`src/rtl/axis_read_sched.sv`:
```
// axis_read_sched: splits one stream read into AXI AR bursts (<= BURST_MAX beats, never crossing 4 KB) and tracks completion.
// Define AXIS_READ_SCHED_BURST_CNT_EN to add the burst_cnt output.
module axis_read_sched #(
  parameter int CONFIG_DWIDTH   = 32,
  parameter int AXI_ADDR_WIDTH  = 32,
  parameter int AXI_LEN_WIDTH   = 8,
  parameter int AXI_DATA_WIDTH  = 64,
  parameter int WIDTH_RATIO     = 2,
  parameter int BURST_MAX       = 16,
  parameter int MAX_OUTSTANDING = 4
) (
  input  logic                      clk,
  input  logic                      rst,
  input  logic [CONFIG_DWIDTH-1:0]  cfg_address,
  input  logic [CONFIG_DWIDTH-1:0]  cfg_length,
  input  logic                      cfg_valid,
  output logic                      cfg_ready,
  output logic [CONFIG_DWIDTH-1:0]  rd_cfg_length,
  output logic                      rd_cfg_valid,
  input  logic                      rd_cfg_ready,
  output logic [AXI_ADDR_WIDTH-1:0] axi_araddr,
  output logic [AXI_LEN_WIDTH-1:0]  axi_arlen,
  output logic                      axi_arvalid,
  input  logic                      axi_arready,
  input  logic                      axi_rlast,
  input  logic                      axi_rvalid,
  input  logic                      axi_rready,
  output logic                      done
`ifdef AXIS_READ_SCHED_BURST_CNT_EN
  ,
  output logic [15:0]               burst_cnt
`endif
);
  localparam int BPB = AXI_DATA_WIDTH / 8;
  localparam int BSH = $clog2(BPB);
  localparam int WSH = $clog2(WIDTH_RATIO);
  localparam int OW  = $clog2(MAX_OUTSTANDING + 1);
  typedef enum logic [5:0] {
    IDLE   = 6'b000001,
    CONFIG = 6'b000010,
    CALC   = 6'b000100,
    ADDR   = 6'b001000,
    DRAIN  = 6'b010000,
    DONE   = 6'b100000
  } state_t;
  state_t state, state_n;
  logic [AXI_ADDR_WIDTH-1:0] addr;
  logic [CONFIG_DWIDTH-1:0] beats_rem, burst, burst_c, cap, page_beats;
  logic [CONFIG_DWIDTH:0] len_up;
  logic [12:0] page_bytes;
  logic [OW-1:0] outstanding;
  logic ar_hs, r_done;
  assign ar_hs = axi_arvalid & axi_arready;
  // an rlast with nothing outstanding is spurious and must not underflow the counter
  assign r_done = axi_rvalid & axi_rready & axi_rlast & (outstanding != '0);
  assign len_up = {1'b0, cfg_length} + (CONFIG_DWIDTH+1)'(WIDTH_RATIO - 1);
  assign page_bytes = 13'h1000 - {1'b0, addr[11:0]};
  assign page_beats = CONFIG_DWIDTH'(page_bytes >> BSH);
  assign cap = beats_rem < CONFIG_DWIDTH'(BURST_MAX) ? beats_rem : CONFIG_DWIDTH'(BURST_MAX);
  assign burst_c = page_beats < cap ? page_beats : cap;
  always_comb begin
    state_n = state;
    case (state)
      IDLE:    if (cfg_valid) state_n = cfg_length == '0 ? DONE : CONFIG;
      CONFIG:  if (rd_cfg_ready) state_n = CALC;
      CALC:    if (outstanding < OW'(MAX_OUTSTANDING)) state_n = ADDR;
      ADDR:    if (axi_arready) state_n = beats_rem == burst ? DRAIN : CALC;
      DRAIN:   if (outstanding == '0) state_n = DONE;
      DONE:    state_n = IDLE;
      default: state_n = IDLE;
    endcase
  end
  // outputs are registered decodes of the next state
  always_ff @(posedge clk) begin
    if (rst) begin
      state         <= IDLE;
      cfg_ready     <= 1'b1;
      rd_cfg_valid  <= 1'b0;
      rd_cfg_length <= '0;
      axi_arvalid   <= 1'b0;
      axi_araddr    <= '0;
      axi_arlen     <= '0;
      done          <= 1'b0;
      outstanding   <= '0;
      addr          <= '0;
      beats_rem     <= '0;
      burst         <= '0;
    end else begin
      state        <= state_n;
      cfg_ready    <= state_n == IDLE;
      rd_cfg_valid <= state_n == CONFIG;
      axi_arvalid  <= state_n == ADDR;
      done         <= state_n == DONE;
      outstanding  <= outstanding + OW'(ar_hs) - OW'(r_done);
      if (state == IDLE && cfg_valid) begin
        addr          <= AXI_ADDR_WIDTH'(cfg_address) & ~AXI_ADDR_WIDTH'(BPB - 1);
        beats_rem     <= CONFIG_DWIDTH'(len_up >> WSH);
        rd_cfg_length <= cfg_length;
      end
      if (state == CALC) begin
        burst      <= burst_c;
        axi_araddr <= addr;
        axi_arlen  <= AXI_LEN_WIDTH'(burst_c - CONFIG_DWIDTH'(1));
      end
      if (ar_hs) begin
        addr      <= addr + AXI_ADDR_WIDTH'(burst << BSH);
        beats_rem <= beats_rem - burst;
      end
    end
  end
`ifdef AXIS_READ_SCHED_BURST_CNT_EN
  always_ff @(posedge clk) begin
    if (rst || (state == IDLE && cfg_valid)) burst_cnt <= '0;
    else if (ar_hs && burst_cnt != 16'hFFFF) burst_cnt <= burst_cnt + 16'd1;
  end
`endif
endmodule

```
`config.mk`:
```
export PLATFORM = ihp-sg13g2
export DESIGN_NAME = axis_read_sched
export DESIGN_NICKNAME = d
export VERILOG_FILES = /design/src/rtl/axis_read_sched.sv
export SDC_FILE = /design/constraint.sdc
export NUM_CORES = 1
export LEC_CHECK = 0
export ABC_CLOCK_PERIOD_IN_PS = 1700
export BUFFER_PORTS_ARGS = -buffer_cell sg13g2_buf_2
export CAP_MARGIN = 20
export CORE_MARGIN = 25
export CORE_UTILIZATION = 45
export DETAILED_ROUTE_END_ITERATION = 10
export PLACE_DENSITY_LB_ADDON = 0.15
export SETUP_SLACK_MARGIN = 0.5
export SYNTH_ARGS = -nofsm -noshare
export SYNTH_HDL_FRONTEND = slang
export SYNTH_SLANG_ARGS = --single-unit
export TNS_END_PERCENT = 5
```
`constraint.sdc`:
```
create_clock -name clk -period 1.7 [get_ports clk]
set_input_delay 0.17 -clock clk [delete_from_list [all_inputs] [get_ports clk]]
set_output_delay 0.17 -clock clk [all_outputs]
set_load 0.01 [all_outputs]
```
**Yosys cells after proc, flatten, opt, wreduce, memory -nomap -nowiden**

Cells that the tools add are included.

- Bitwise operators: 4
- Multiplexer cells: 14
- Add/sub/neg operators: 7
- Shift operators: 0
- $mul: 0
- Equal/unequal tests: 10
- Reductions and logical operators: 5
- Divide/modulo/power cells: 0
- Order comparisons: 3

Operator list:

| kind | number |
|---|---|
| 2-to-1 mux 32 bit | 6 |
| 2-to-1 mux 6 bit | 6 |
| adder 32 x 1 -> 33 bit (second input constant) | 1 |
| adder 32 bit | 1 |
| == test 32 bit | 1 |
| logical NOT 32 bit | 1 |
| less-than comparator 10 x 32 -> 1 bit | 1 |
| less-than comparator 32 x 5 -> 1 bit (second input constant) | 1 |
| subtractor 32 bit | 1 |
| one-hot mux 6 bit (5 select lines) | 1 |
| subtractor 13 x 12 -> 13 bit (first input constant) | 1 |
| == test 6 x 1 -> 1 bit (second input constant) | 2 |
| == test 6 x 2 -> 1 bit (second input constant) | 2 |
| == test 6 x 4 -> 1 bit (second input constant) | 2 |
| subtractor 8 x 1 -> 8 bit (second input constant) | 1 |
| == test 6 x 3 -> 1 bit (second input constant) | 1 |
| == test 6 x 5 -> 1 bit (second input constant) | 1 |
| == test 6 bit (second input constant) | 1 |
| 2-to-1 mux 5 bit | 1 |
| AND 1 bit | 4 |
| adder 3 x 1 -> 3 bit | 1 |
| logical NOT 3 bit | 1 |
| less-than comparator 3 bit (second input constant) | 1 |
| nonzero test 3 bit | 1 |
| 3 further kinds | 3 |

- RAM bits: 0
- Memories: 0
- Output and inout bits: 76
- Logic and storage cells: 55
- Bits of input ports: 72
- Latch bits: 0
- Register bits after elaboration: 181
- Memory bits (read-only): 0

**Logic depth before layout (Yosys ltp)**

Gate-level depths: netlist (run 1).

- Depth after elaboration: 5
- Mapped depth: 10
- Depth with buffers taken out: 7

**Worst setup path after synthesis (run 1)**

No wires, ideal clock.

- Path kind: reg2reg
- Start point: register beats_rem[0]
- End point: register axi_arlen[2]
- Slack: 0.225 ns
- Buffers on the path: 1
- Period minus slack after synthesis: 1.475 ns
- Data arrival time: 1.356 ns
- Cell stages (with the launch flop): 9
- Cells stage by stage: dfrbpq_1 -> buf_16 -> or3_1 -> a221oi_1 -> nor4_1 -> nor4_2 -> nand3b_1 -> a221oi_1 -> nand2b_1

- Cells in the longest elaborated chain, start to end: 5

RTL lines:

| element | RTL line | source |
|---|---|---|
| start: declaration | 48 | `logic [CONFIG_DWIDTH-1:0] beats_rem, burst, burst_c, cap, page_beats;` |
| start signal: assignment | 97 | `beats_rem <= CONFIG_DWIDTH'(len_up >> WSH);` |
| start signal: assignment | 107 | `beats_rem <= beats_rem - burst;` |
| less-than comparator 32 x 5 -> 1 bit | 59 | `assign cap = beats_rem < CONFIG_DWIDTH'(BURST_MAX) ? beats_rem : CONFIG_DWIDTH'(BURST_MAX);` |
| 2-to-1 mux 32 bit (*) | 59 |  |
| less-than comparator 10 x 32 -> 1 bit | 60 | `assign burst_c = page_beats < cap ? page_beats : cap;` |
| 2-to-1 mux 32 bit (*) | 60 |  |
| subtractor 8 x 1 -> 8 bit (*) | 103 | `axi_arlen <= AXI_LEN_WIDTH'(burst_c - CONFIG_DWIDTH'(1));` |
| end signal: assignment | 103 |  |
| end: declaration | 22 | `output logic [AXI_LEN_WIDTH-1:0] axi_arlen,` |

Mark *: on every way between the ends. The rest lies on a longest branch, timed or not.
A chain may end at the register's enable or synchronous reset.

**Final worst setup path (run 1)**

- Start point: register burst[1]
- End point: register addr[16]

- Cells in the longest elaborated chain, start to end: 2

RTL lines:

| element | RTL line | source |
|---|---|---|
| start: declaration | 48 |  |
| start signal: assignment | 101 | `burst <= burst_c;` |
| adder 32 bit | 106 | `addr <= addr + AXI_ADDR_WIDTH'(burst << BSH);` |
| 2-to-1 mux 32 bit | 105 | `if (ar_hs) begin` |
| end signal: assignment | 96 | `addr <= AXI_ADDR_WIDTH'(cfg_address) & ~AXI_ADDR_WIDTH'(BPB - 1);` |
| end signal: assignment | 106 |  |
| end: declaration | 47 | `logic [AXI_ADDR_WIDTH-1:0] addr;` |

Every way passes these cells.

==> results of run 1 <==
final cells by class:
type / instances / area share (%)
multi-input cells: 861 / 39.58
tie cells: 144 / 4.849
flip-flops and latches: 141 / 32.15
repair buffers: 353 / 15.31
clock buffers: 49 / 6.979
clock inverters: 13 / 0.3283
inverters: 32 / 0.8082
what timing repair did:
item,CTS,global route
gates resized for setup,58,13
setup buffers,29,9
endpoints found under the setup margin,130,140
endpoints found under the hold margin,18,0
hold buffers,18,0
pin swaps,29,15
state kept, by name, summed over array words and instances (netlist names):
register,count
state,5
axi_arlen,5
rd_cfg_length,32
done,1
burst,5
beats_rem,32
axi_araddr,29
addr,29
outstanding,3
per-layer routing:
metal / vias to the layer above / routed length, µm / GRT usage, %
Metal5: - / 10 / 0
Metal4: 3 / 1319 / 0.02240
Metal3: 248 / 18550 / 15.09
Metal2: 4205 / 20370 / 22.04
Metal1: 4826 / - / -
layout by cell type, fill, tap and decap left out, types with 14 or more instances in the layout:
master,synthesis,routed
nand2_1,191,189
buf_2,24,170
tiehi,1,141
buf_1,94,141
dfrbpq_1,141,129
a21oi_1,123,121
nor2_1,63,58
o21ai_1,57,57
nor3_1,61,52
nand3_1,46,46
inv_1,32,45
buf_8,0,43
nand4_1,31,31
xnor2_1,30,30
and2_1,29,29
a22oi_1,24,24
nor4_1,30,23
xor2_1,21,21
nand2b_1,20,20
a221oi_1,19,19
a21o_1,19,18
dlygate4sd3_1,0,18
buf_16,2,16
nand3b_1,14,14
buf_4,2,14
cells in the mapped netlist (16+ instances only):
cell,instances
xor2_1,21
a22oi_1,24
nand3_1,46
buf_2,24
o21ai_1,57
a221oi_1,19
and2_1,29
nor2b_1,16
buf_1,94
inv_1,32
a21o_1,19
a21oi_1,123
nor2_1,63
nand2b_1,20
nand4_1,31
nand2_1,191
nor4_1,30
dfrbpq_1,141
nor3_1,61
xnor2_1,30
worst reg2reg max path, stage delays in order, from the launching register on:
cell and delay (ps):
dfrbpq_2 200, buf_8 80, a22oi_1 100, or3_1 140, nand3_1 110, a221oi_1 230
buf_8 140, buf_1 70, or3_1 90, mux2_1 160, a21oi_1 60
cells by family after synthesis:
| logic type | synth area share, % |
|---|---|
| buf+inv | 7.259 |
| compound gates | 14.74 |
| simple gates | 29.97 |
| flops | 42.00 |
| other cells | 0.08826 |
| mux | 1.434 |
| xor+xnor | 4.501 |
metrics by stage:
stage          cells  power, µW
2_1_floorplan   1300       5308
3_3_place_gp    1475       5605
3_5_place_dp    1475       5620
4_1_cts         1584       9737
5_1_grt         1593      10020
6_report        1593       9713
worst paths after layout:
path                                     start                 to  slack, ps  cells after the start
worst max-delay path                  burst[1]           addr[16]        190                     10
worst max register to register        burst[1]           addr[16]        190                     10
worst min-delay path            cfg_length[10]  rd_cfg_length[10]         20                      3
worst min register to register         addr[6]      axi_araddr[6]        290                      2
where the power goes:
group / switching [µW] / internal (µW) / total [µW]
registers: 97.0 / 4690 / 4790
logic: 510 / 361 / 871
clock network: 1240 / 2810 / 4050
==> results_dict.tcl, run 1 <==
set metrics [dict create \
    status "finished, violations left" \
    violations "fanout limit" \
    critPathRequiredTime_ps 1950 \
    critPathLaunchType "register" \
    powerDensity_mw_per_mm2 450.7 \
    layout-drive-gt1-share_pct 18.52 \
    irDropWorstVdd_uv 8575 \
    final-seq-area_mm2 0.006929 \
    yosysTopAreaCellShare_pct 42.00 \
    multiInputGateArea_mm2 0.008529 \
    io_pins 148 \
    antennaDiodeCount 0 \
    overflow 0 \
    syn_inst 1158 \
    final_util_pct 59.84 \
    drtPass1Iterations 5 \
    p_leak_uw 1.018 \
    max_freq_mhz 661.2 \
    grt_antenna_before_repair 0 \
    maxCapViolCount 0 \
    pre_cts_ws_ps 49.65 \
    endpoint_kind "register" \
    yosys_most_used_dff "dfrbpq_1" \
    synth.distinct_cells 37 \
    synth_seq_cells 141 \
    cts_made_buffers 49 \
    holdWs_ps 19.83 \
    wl_per_cell_um 25.27 \
    skew_ps 7.573 \
    cts_num_sinks 141 \
    vias_per_cell 5.827 \
    grt_use_total_pct 9.112 \
    slew_viol_final 0 \
    vias 9282 \
    final_nets 1654 \
    grt_start_max_net_pins 17 \
    drv_fanout 1 \
    yosys_warnings 1 \
    netlist.top_cell.by_area "dfrbpq_1" \
    grt_pass1_wl_um 62630 \
    tightest_slew_ps 379.1 \
    fp.dieArea_mm2 0.05817 \
    post-route-period-util_pct 88.97 \
    io_buffers 141 \
    hold_viol 0 \
    place.gp.congestion 0.5507 \
    tritoncts "built" \
    rows 50 \
    h-tree-depth 5 \
    slowest_delay_ps 230 \
    hp-class "primary input to register" \
    slew_headroom_pct 84.88 \
    ys_seq_area_share_pct 42.00 \
    setup_tns_ps 0 \
    place_hpwl_um 31290 \
    synthTopCellsByArea "dfrbpq_1, nand2_1, a21oi_1, buf_1, nor3_1" \
    ant_nets 0 \
    period_needed_ps 1512 \
    grt_setup_unrepaired "true" \
    crit_family "compound AO/OA/AOI/OAI gates" \
    crit_fanout 7 \
    remaining_drc_errors 0 \
    placed_cell_area_mm2 0.01905 \
    taps 0 \
    finalWirelength_um 40250 \
    clockBufferDepth 3 \
    crit_slowest_cell "a221oi_1" \
    final_cell_area_mm2 0.02155 \
    fillers 1987 \
    arrival_ps 1760 \
    core_mm2 0.03602 \
    path_clk_slew_ps 30 \
    die_y_um 241.2 \
    grt_pass1_vias 9491 \
    drt-initial-drc-count 470 \
    cp.buffers_inverters 3 \
    start_util_pct 45.67 \
    setup_slack_ps 187.5 \
    root_buffer "buf_8" \
    syn_area_mm2 0.01645 \
    path_cells "buf_8 > a22oi_1 > or3_1 > nand3_1 > a221oi_1 > buf_8 > buf_1 > or3_1 > mux2_1 > a21oi_1" \
    finalSetupViolations 0 \
    syn_avg_cell_area_um2 14.20 \
    critPathKind "register to register" \
    die_x_um 241.2 \
    clkLatencyLatePin_ps 370 \
    area_growth_pct 31.03 \
]
No activity file was read; power rests on OpenSTA's default activity.
==> run 2: changes to the inputs <==
--- a/config.mk
+++ b/config.mk
@@ -9,7 +9,7 @@
 export BUFFER_PORTS_ARGS = -buffer_cell sg13g2_buf_2
 export CAP_MARGIN = 20
 export CORE_MARGIN = 25
-export CORE_UTILIZATION = 45
+export CORE_UTILIZATION = 31
 export DETAILED_ROUTE_END_ITERATION = 10
 export PLACE_DENSITY_LB_ADDON = 0.15
 export SETUP_SLACK_MARGIN = 0.5
==> results_dict.tcl, run 2 (synthesis gave the netlist of run 1 again) <==
set metrics [dict create \
    status "finished, violations left" \
    violations "fanout limit" \
    wl_metal2_um 21730 \
    die_y_um 280.3 \
    layout.cells.non_filler 1618 \
    critPathLaunchType "register" \
    post-route-period-util_pct 88.15 \
    setup_slack_ps 201.5 \
    vias 9219 \
    grt_start_max_net_pins 17 \
    crit_fanout 7 \
    rrSetupSlack_ps 200 \
    root_buffer "buf_8" \
    powerDensity_mw_per_mm2 449.7 \
    rr_worst_depth 12 \
    fp.dieArea_mm2 0.07859 \
    tightest_slew_ps 385.1 \
    place_hpwl_um 33840 \
    tritoncts "built" \
    wl_metal4_um 688 \
    critPathRequiredTime_ps 1950 \
    period_needed_ps 1499 \
    cts_made_buffers 49 \
    wl_metal3_um 20750 \
    endpoint_kind "register" \
    r2r_end "beats_rem[17]" \
    finalPower_uw 9815 \
    ant_nets 0 \
    slew_viol_final 0 \
    overflow 0 \
    start_util_pct 31.61 \
    layout_common_cells "nand2_1, buf_2, buf_1" \
    reg2reg_from "burst[1]" \
    antennaDiodeCount 0 \
    crit_path_end "beats_rem[17]" \
    io_buffers 141 \
    grt_pass1_wl_um 66020 \
    wl_per_cell_um 26.68 \
    p_leak_uw 1.984 \
    cts_num_sinks 141 \
    core_mm2 0.05204 \
    drtPass1Iterations 5 \
    setup_tns_ps 0 \
    layout-drive-gt1-share_pct 18.60 \
    layout.cells.most_common "nand2_1" \
    place.gp.congestion 0.5179 \
    path_clk_slew_ps 30 \
    final-seq-area_mm2 0.006927 \
    drv_fanout 1 \
    die_x_um 280.3 \
    final_nets 1679 \
    io_pins 148 \
    holdWs_ps 26.02 \
    vias_per_cell 5.698 \
    maxCapViolCount 0 \
    skew_ps 9.549 \
    taps 0 \
    arrival_ps 1740 \
    hp-class "primary input to register" \
    grt_pass1_vias 9606 \
    grt_setup_unrepaired "true" \
    h-tree-depth 5 \
    max_freq_mhz 667.3 \
    clockBufferDepth 3 \
    drt-initial-drc-count 382 \
    fillers 3338 \
    multiInputGateArea_mm2 0.008522 \
    finalSetupViolations 0 \
    dp.cells 1491 \
    irDropWorstVdd_uv 17290 \
    grt_antenna_before_repair 0 \
    crit_start "burst[1]" \
    clkLatencyLatePin_ps 370 \
    finalWirelength_um 43170 \
    area_growth_pct 32.70 \
    critPathKind "register to register" \
    rows 60 \
    slew_headroom_pct 84.64 \
    hold_viol 0 \
    grt_use_total_pct 7.226 \
    pre_cts_ws_ps -19.21 \
    top_regs "beats_rem (32), rd_cfg_length (32)" \
    remaining_drc_errors 0 \
]
[run 2: worst max-delay path, cell delays in order (launching register included)]
cell and delay, ps:
dfrbpq_2 200, nand2b_1 100, buf_1 90, a21oi_2 70
a221oi_1 80, buf_2 110, buf_1 80, o21ai_1 110
buf_4 150, nand2_2 60, buf_1 70, a221oi_1 160
nor4_1 70
[run 2: cell type report]
type / count / area share (%)
Tie cell: 144 / 4.788
Multi-Input combinational cell: 861 / 39.05
Sequential cell: 141 / 31.74
Inverter: 32 / 0.8064
Clock buffer: 49 / 6.892
Clock inverter: 13 / 0.3242
Timing Repair Buffer: 378 / 16.40
[run 2: how the worst min path moves through the flow]
stage / startpoint / to / slack [ps] / depth (start not counted)
after detailed placement: axi_arlen[3] / axi_arlen[3] / 290 / 2
after CTS: cfg_length[2] / rd_cfg_length[2] / 0.1 / 3
final: cfg_length[5] / rd_cfg_length[5] / 30 / 3
after global routing: cfg_length[5] / rd_cfg_length[5] / 3 / 3
after floorplan: cfg_length[11] / rd_cfg_length[11] / 280 / 2
after global placement: axi_araddr[31] / axi_araddr[31] / 290 / 2
[run 2: power by group]
group	internal [µW]	switching (µW)
registers	4690	94.0
logic	387	528
clock network	2810	1300
[run 2: metal layers]
metal | share of wire, % | up-vias | global-route usage [%]
Metal1 | - | 4887 | -
Metal2 | 50 | 4203 | 16.50
Metal3 | 48 | 129 | 12.74
Metal4 | 1.6 | 0 | 0
Metal5 | 0 | - | 0
[run 2: metrics by stage]
step                utilization (%)  instance area [µm²]
floorplan                         -                17490
global placement              36.80                19150
detailed placement            36.80                19150
CTS                           41.70                21700
global route                  41.94                21830
finish                        41.94                21830
[run 2: repair_timing]
action,in CTS,in global routing
resized for setup,59,19
endpoints found under the setup margin,139,140
endpoints found under the hold margin,23,0
hold buffers,23,0
pin swaps,29,17
setup buffers,36,6
==> run 3: changes to the inputs <==
--- a/config.mk
+++ b/config.mk
@@ -7,7 +7,7 @@
 export LEC_CHECK = 0
 export ABC_CLOCK_PERIOD_IN_PS = 1700
 export BUFFER_PORTS_ARGS = -buffer_cell sg13g2_buf_2
-export CAP_MARGIN = 20
+export CAP_MARGIN = 40
 export CORE_MARGIN = 25
 export CORE_UTILIZATION = 31
 export DETAILED_ROUTE_END_ITERATION = 10
==> constraint.sdc (replaced) <==
create_clock -name clk -period 1.7 [get_ports clk]
set_input_delay 0.255 -clock clk [delete_from_list [all_inputs] [get_ports clk]]
set_output_delay 0.255 -clock clk [all_outputs]
set_load 0.01 [all_outputs]
==> results_dict.tcl, run 3 (synthesis gave the netlist of run 1 again) <==
set metrics [dict create \
    hold-path-endpoint "rd_cfg_length[8]" \
    final_cell_area_mm2 0.02142 \
    maxUsedRoutingLayer "Metal4" \
    place_hpwl_um 33920 \
    layout-drive-gt1-share_pct 19.30 \
    final_nets 1662 \
    drt-initial-drc-count 442 \
    root_buffer "buf_8" \
    path_cells "a22oi_1 > buf_1 > buf_1 > buf_1 > buf_1 > buf_1 > buf_1 > buf_1 > buf_1 > buf_1 > buf_1 > nor2_1 > xor2_1 > o21ai_1 > nand2_1 > a21oi_1" \
    critPathLaunchType "register" \
    die_x_um 280.3 \
    top_regs "beats_rem (32), rd_cfg_length (32)" \
    hold_viol 0 \
    crit_family "buffers and inverters" \
    grt_start_max_net_pins 17 \
    slowest_delay_ps 200 \
    layout.cells.most_common "nand2_1" \
    slew_headroom_pct 86.65 \
    max_freq_mhz 649.5 \
    reg2reg_from "addr[3]" \
    final_util_pct 41.16 \
    rows 60 \
    finalPower_uw 9772 \
    wl_metal3_um 20940 \
    p_seq_share_pct 48.9 \
    wl_per_cell_um 26.94 \
    cp_common_cell "buf_1" \
    hold_path_startpoint "cfg_length[8]" \
    cp.buffers_inverters 10 \
    h-tree-depth 5 \
    antennaDiodeCount 0 \
    setup_tns_ps 0 \
    grt_antenna_before_repair 0 \
    grt_setup_unrepaired "true" \
    critPathKind "register to register" \
    grt_use_total_pct 7.161 \
    drtPass1Iterations 4 \
    p_int_uw 7845 \
    irDropWorstVdd_uv 12540 \
    io_buffers 141 \
    overflow 0 \
    arrival_ps 1790 \
    min_path_cells 3 \
    period_needed_ps 1540 \
    tritoncts "built" \
    cts_num_sinks 141 \
    place.gp.congestion 0.5101 \
    netSwitchingPower_uw 1926 \
    placed_cell_area_mm2 0.01917 \
    vias_per_cell 5.693 \
    vias 9115 \
    finalWirelength_um 43130 \
    ant_nets 0 \
    path_clk_slew_ps 30 \
    violations "fanout limit" \
    power_frac_comb_pct 8.9 \
    grt_pass1_wl_um 65120 \
    cts_made_buffers 49 \
    skew_ps 16.34 \
    clkLatencyLatePin_ps 380 \
    area_growth_pct 30.23 \
    drv_fanout 1 \
    io_pins 148 \
    post-route-period-util_pct 90.56 \
    remaining_drc_errors 0 \
    layout_common_cells "nand2_1, buf_2, buf_1" \
    fillers 3388 \
    wl_metal4_um 868 \
    crit_fanout 5 \
    crit_slowest_cell "dfrbpq_2" \
    tightest_slew_ps 334.7 \
    status "finished, violations left" \
    powerDensity_mw_per_mm2 456.3 \
    die_y_um 280.3 \
    fp.dieArea_mm2 0.07859 \
    r2r_end "addr[5]" \
    endpoint_kind "register" \
    clock_power_share_pct 42.2 \
    finalSetupViolations 0 \
    core_mm2 0.05204 \
    wl_metal2_um 21320 \
    taps 0 \
    grt_pass1_vias 9555 \
    critPathRequiredTime_ps 1950 \
    start_util_pct 31.61 \
    rrSetupSlack_ps 160 \
    slew_viol_final 0 \
    switching_share_pct 19.70 \
    maxCapViolCount 0 \
    clockBufferDepth 3 \
    p_leak_uw 1.998 \
    rr_worst_depth 16 \
    hp-class "primary input to register" \
]
-- run 3: cell count changes in the layout (fill, tap and decap cells not counted), sizes merged --
cell         delta
buf             +6
dlygate4sd3    -23
-- run 3: per-layer routing --
layer   GRT usage (%)  vias to the layer above
Metal3          12.68                      146
Metal5              0                        -
Metal2          16.27                     4105
Metal4        0.01100                        0
Metal1              -                     4864
-- run 3: layout make-up --
class	instances	area [µm²]	share of cell area, %
multi-input combinational	861	8544	39.89
sequential	141	6926	32.33
timing repair buffer	361	3153	14.72
clock buffer	49	1504	7.022
tie	144	1045	4.879
inverter	32	176.0	0.8217
clock inverter	13	70.76	0.3304
-- run 3: timing repair --
action	CTS	global route
hold buffers	0	0
setup buffers	38	6
gates resized for setup	48	25
pin swaps	18	13
setup endpoints to repair	140	141
-- run 3: power by group through the flow --
stage / combinational [µW] / sequential (µW) / clock [µW]
2_1_floorplan: 527 / 4780 / 0
3_3_place_gp: 827 / 4810 / 0
3_5_place_dp: 828 / 4810 / 0
4_1_cts: 858 / 4780 / 4180
5_1_grt: 970 / 4790 / 4360
6_report: 867 / 4780 / 4120
-- run 3: worst max path at each step --
stage | start | to | slack (ps) | cells past startpoint
3_3_place_gp | cfg_valid | done | 20 | 9
2_1_floorplan | beats_rem[0] | axi_arlen[2] | 260 | 8
5_1_grt | addr[10] | burst[0] | 110 | 10
6_report | addr[3] | addr[5] | 160 | 16
3_5_place_dp | burst[1] | beats_rem[7] | 40 | 8
4_1_cts | addr[3] | burst[0] | 230 | 9
-- run 3: metrics by stage --
stage               setup WS, ps  instances  hold slack (ps)
floorplan                  259.9       1300            283.2
global route               111.0       1601            53.25
global placement           24.37       1495            286.0
detailed placement         42.25       1495            288.0
finish                     160.4       1601            75.95
CTS                        227.5       1595            52.64
-- run 3: worst reg2reg max path, stage delays in order, from the launching register on --
cell and delay, ps:
dfrbpq_2 200, a22oi_1 140, buf_1 110, buf_1 60
buf_1 60, buf_1 60, buf_1 60, buf_1 70
buf_1 70, buf_1 70, buf_1 70, buf_1 60
nor2_1 40, xor2_1 120, o21ai_1 100, nand2_1 70
a21oi_1 60
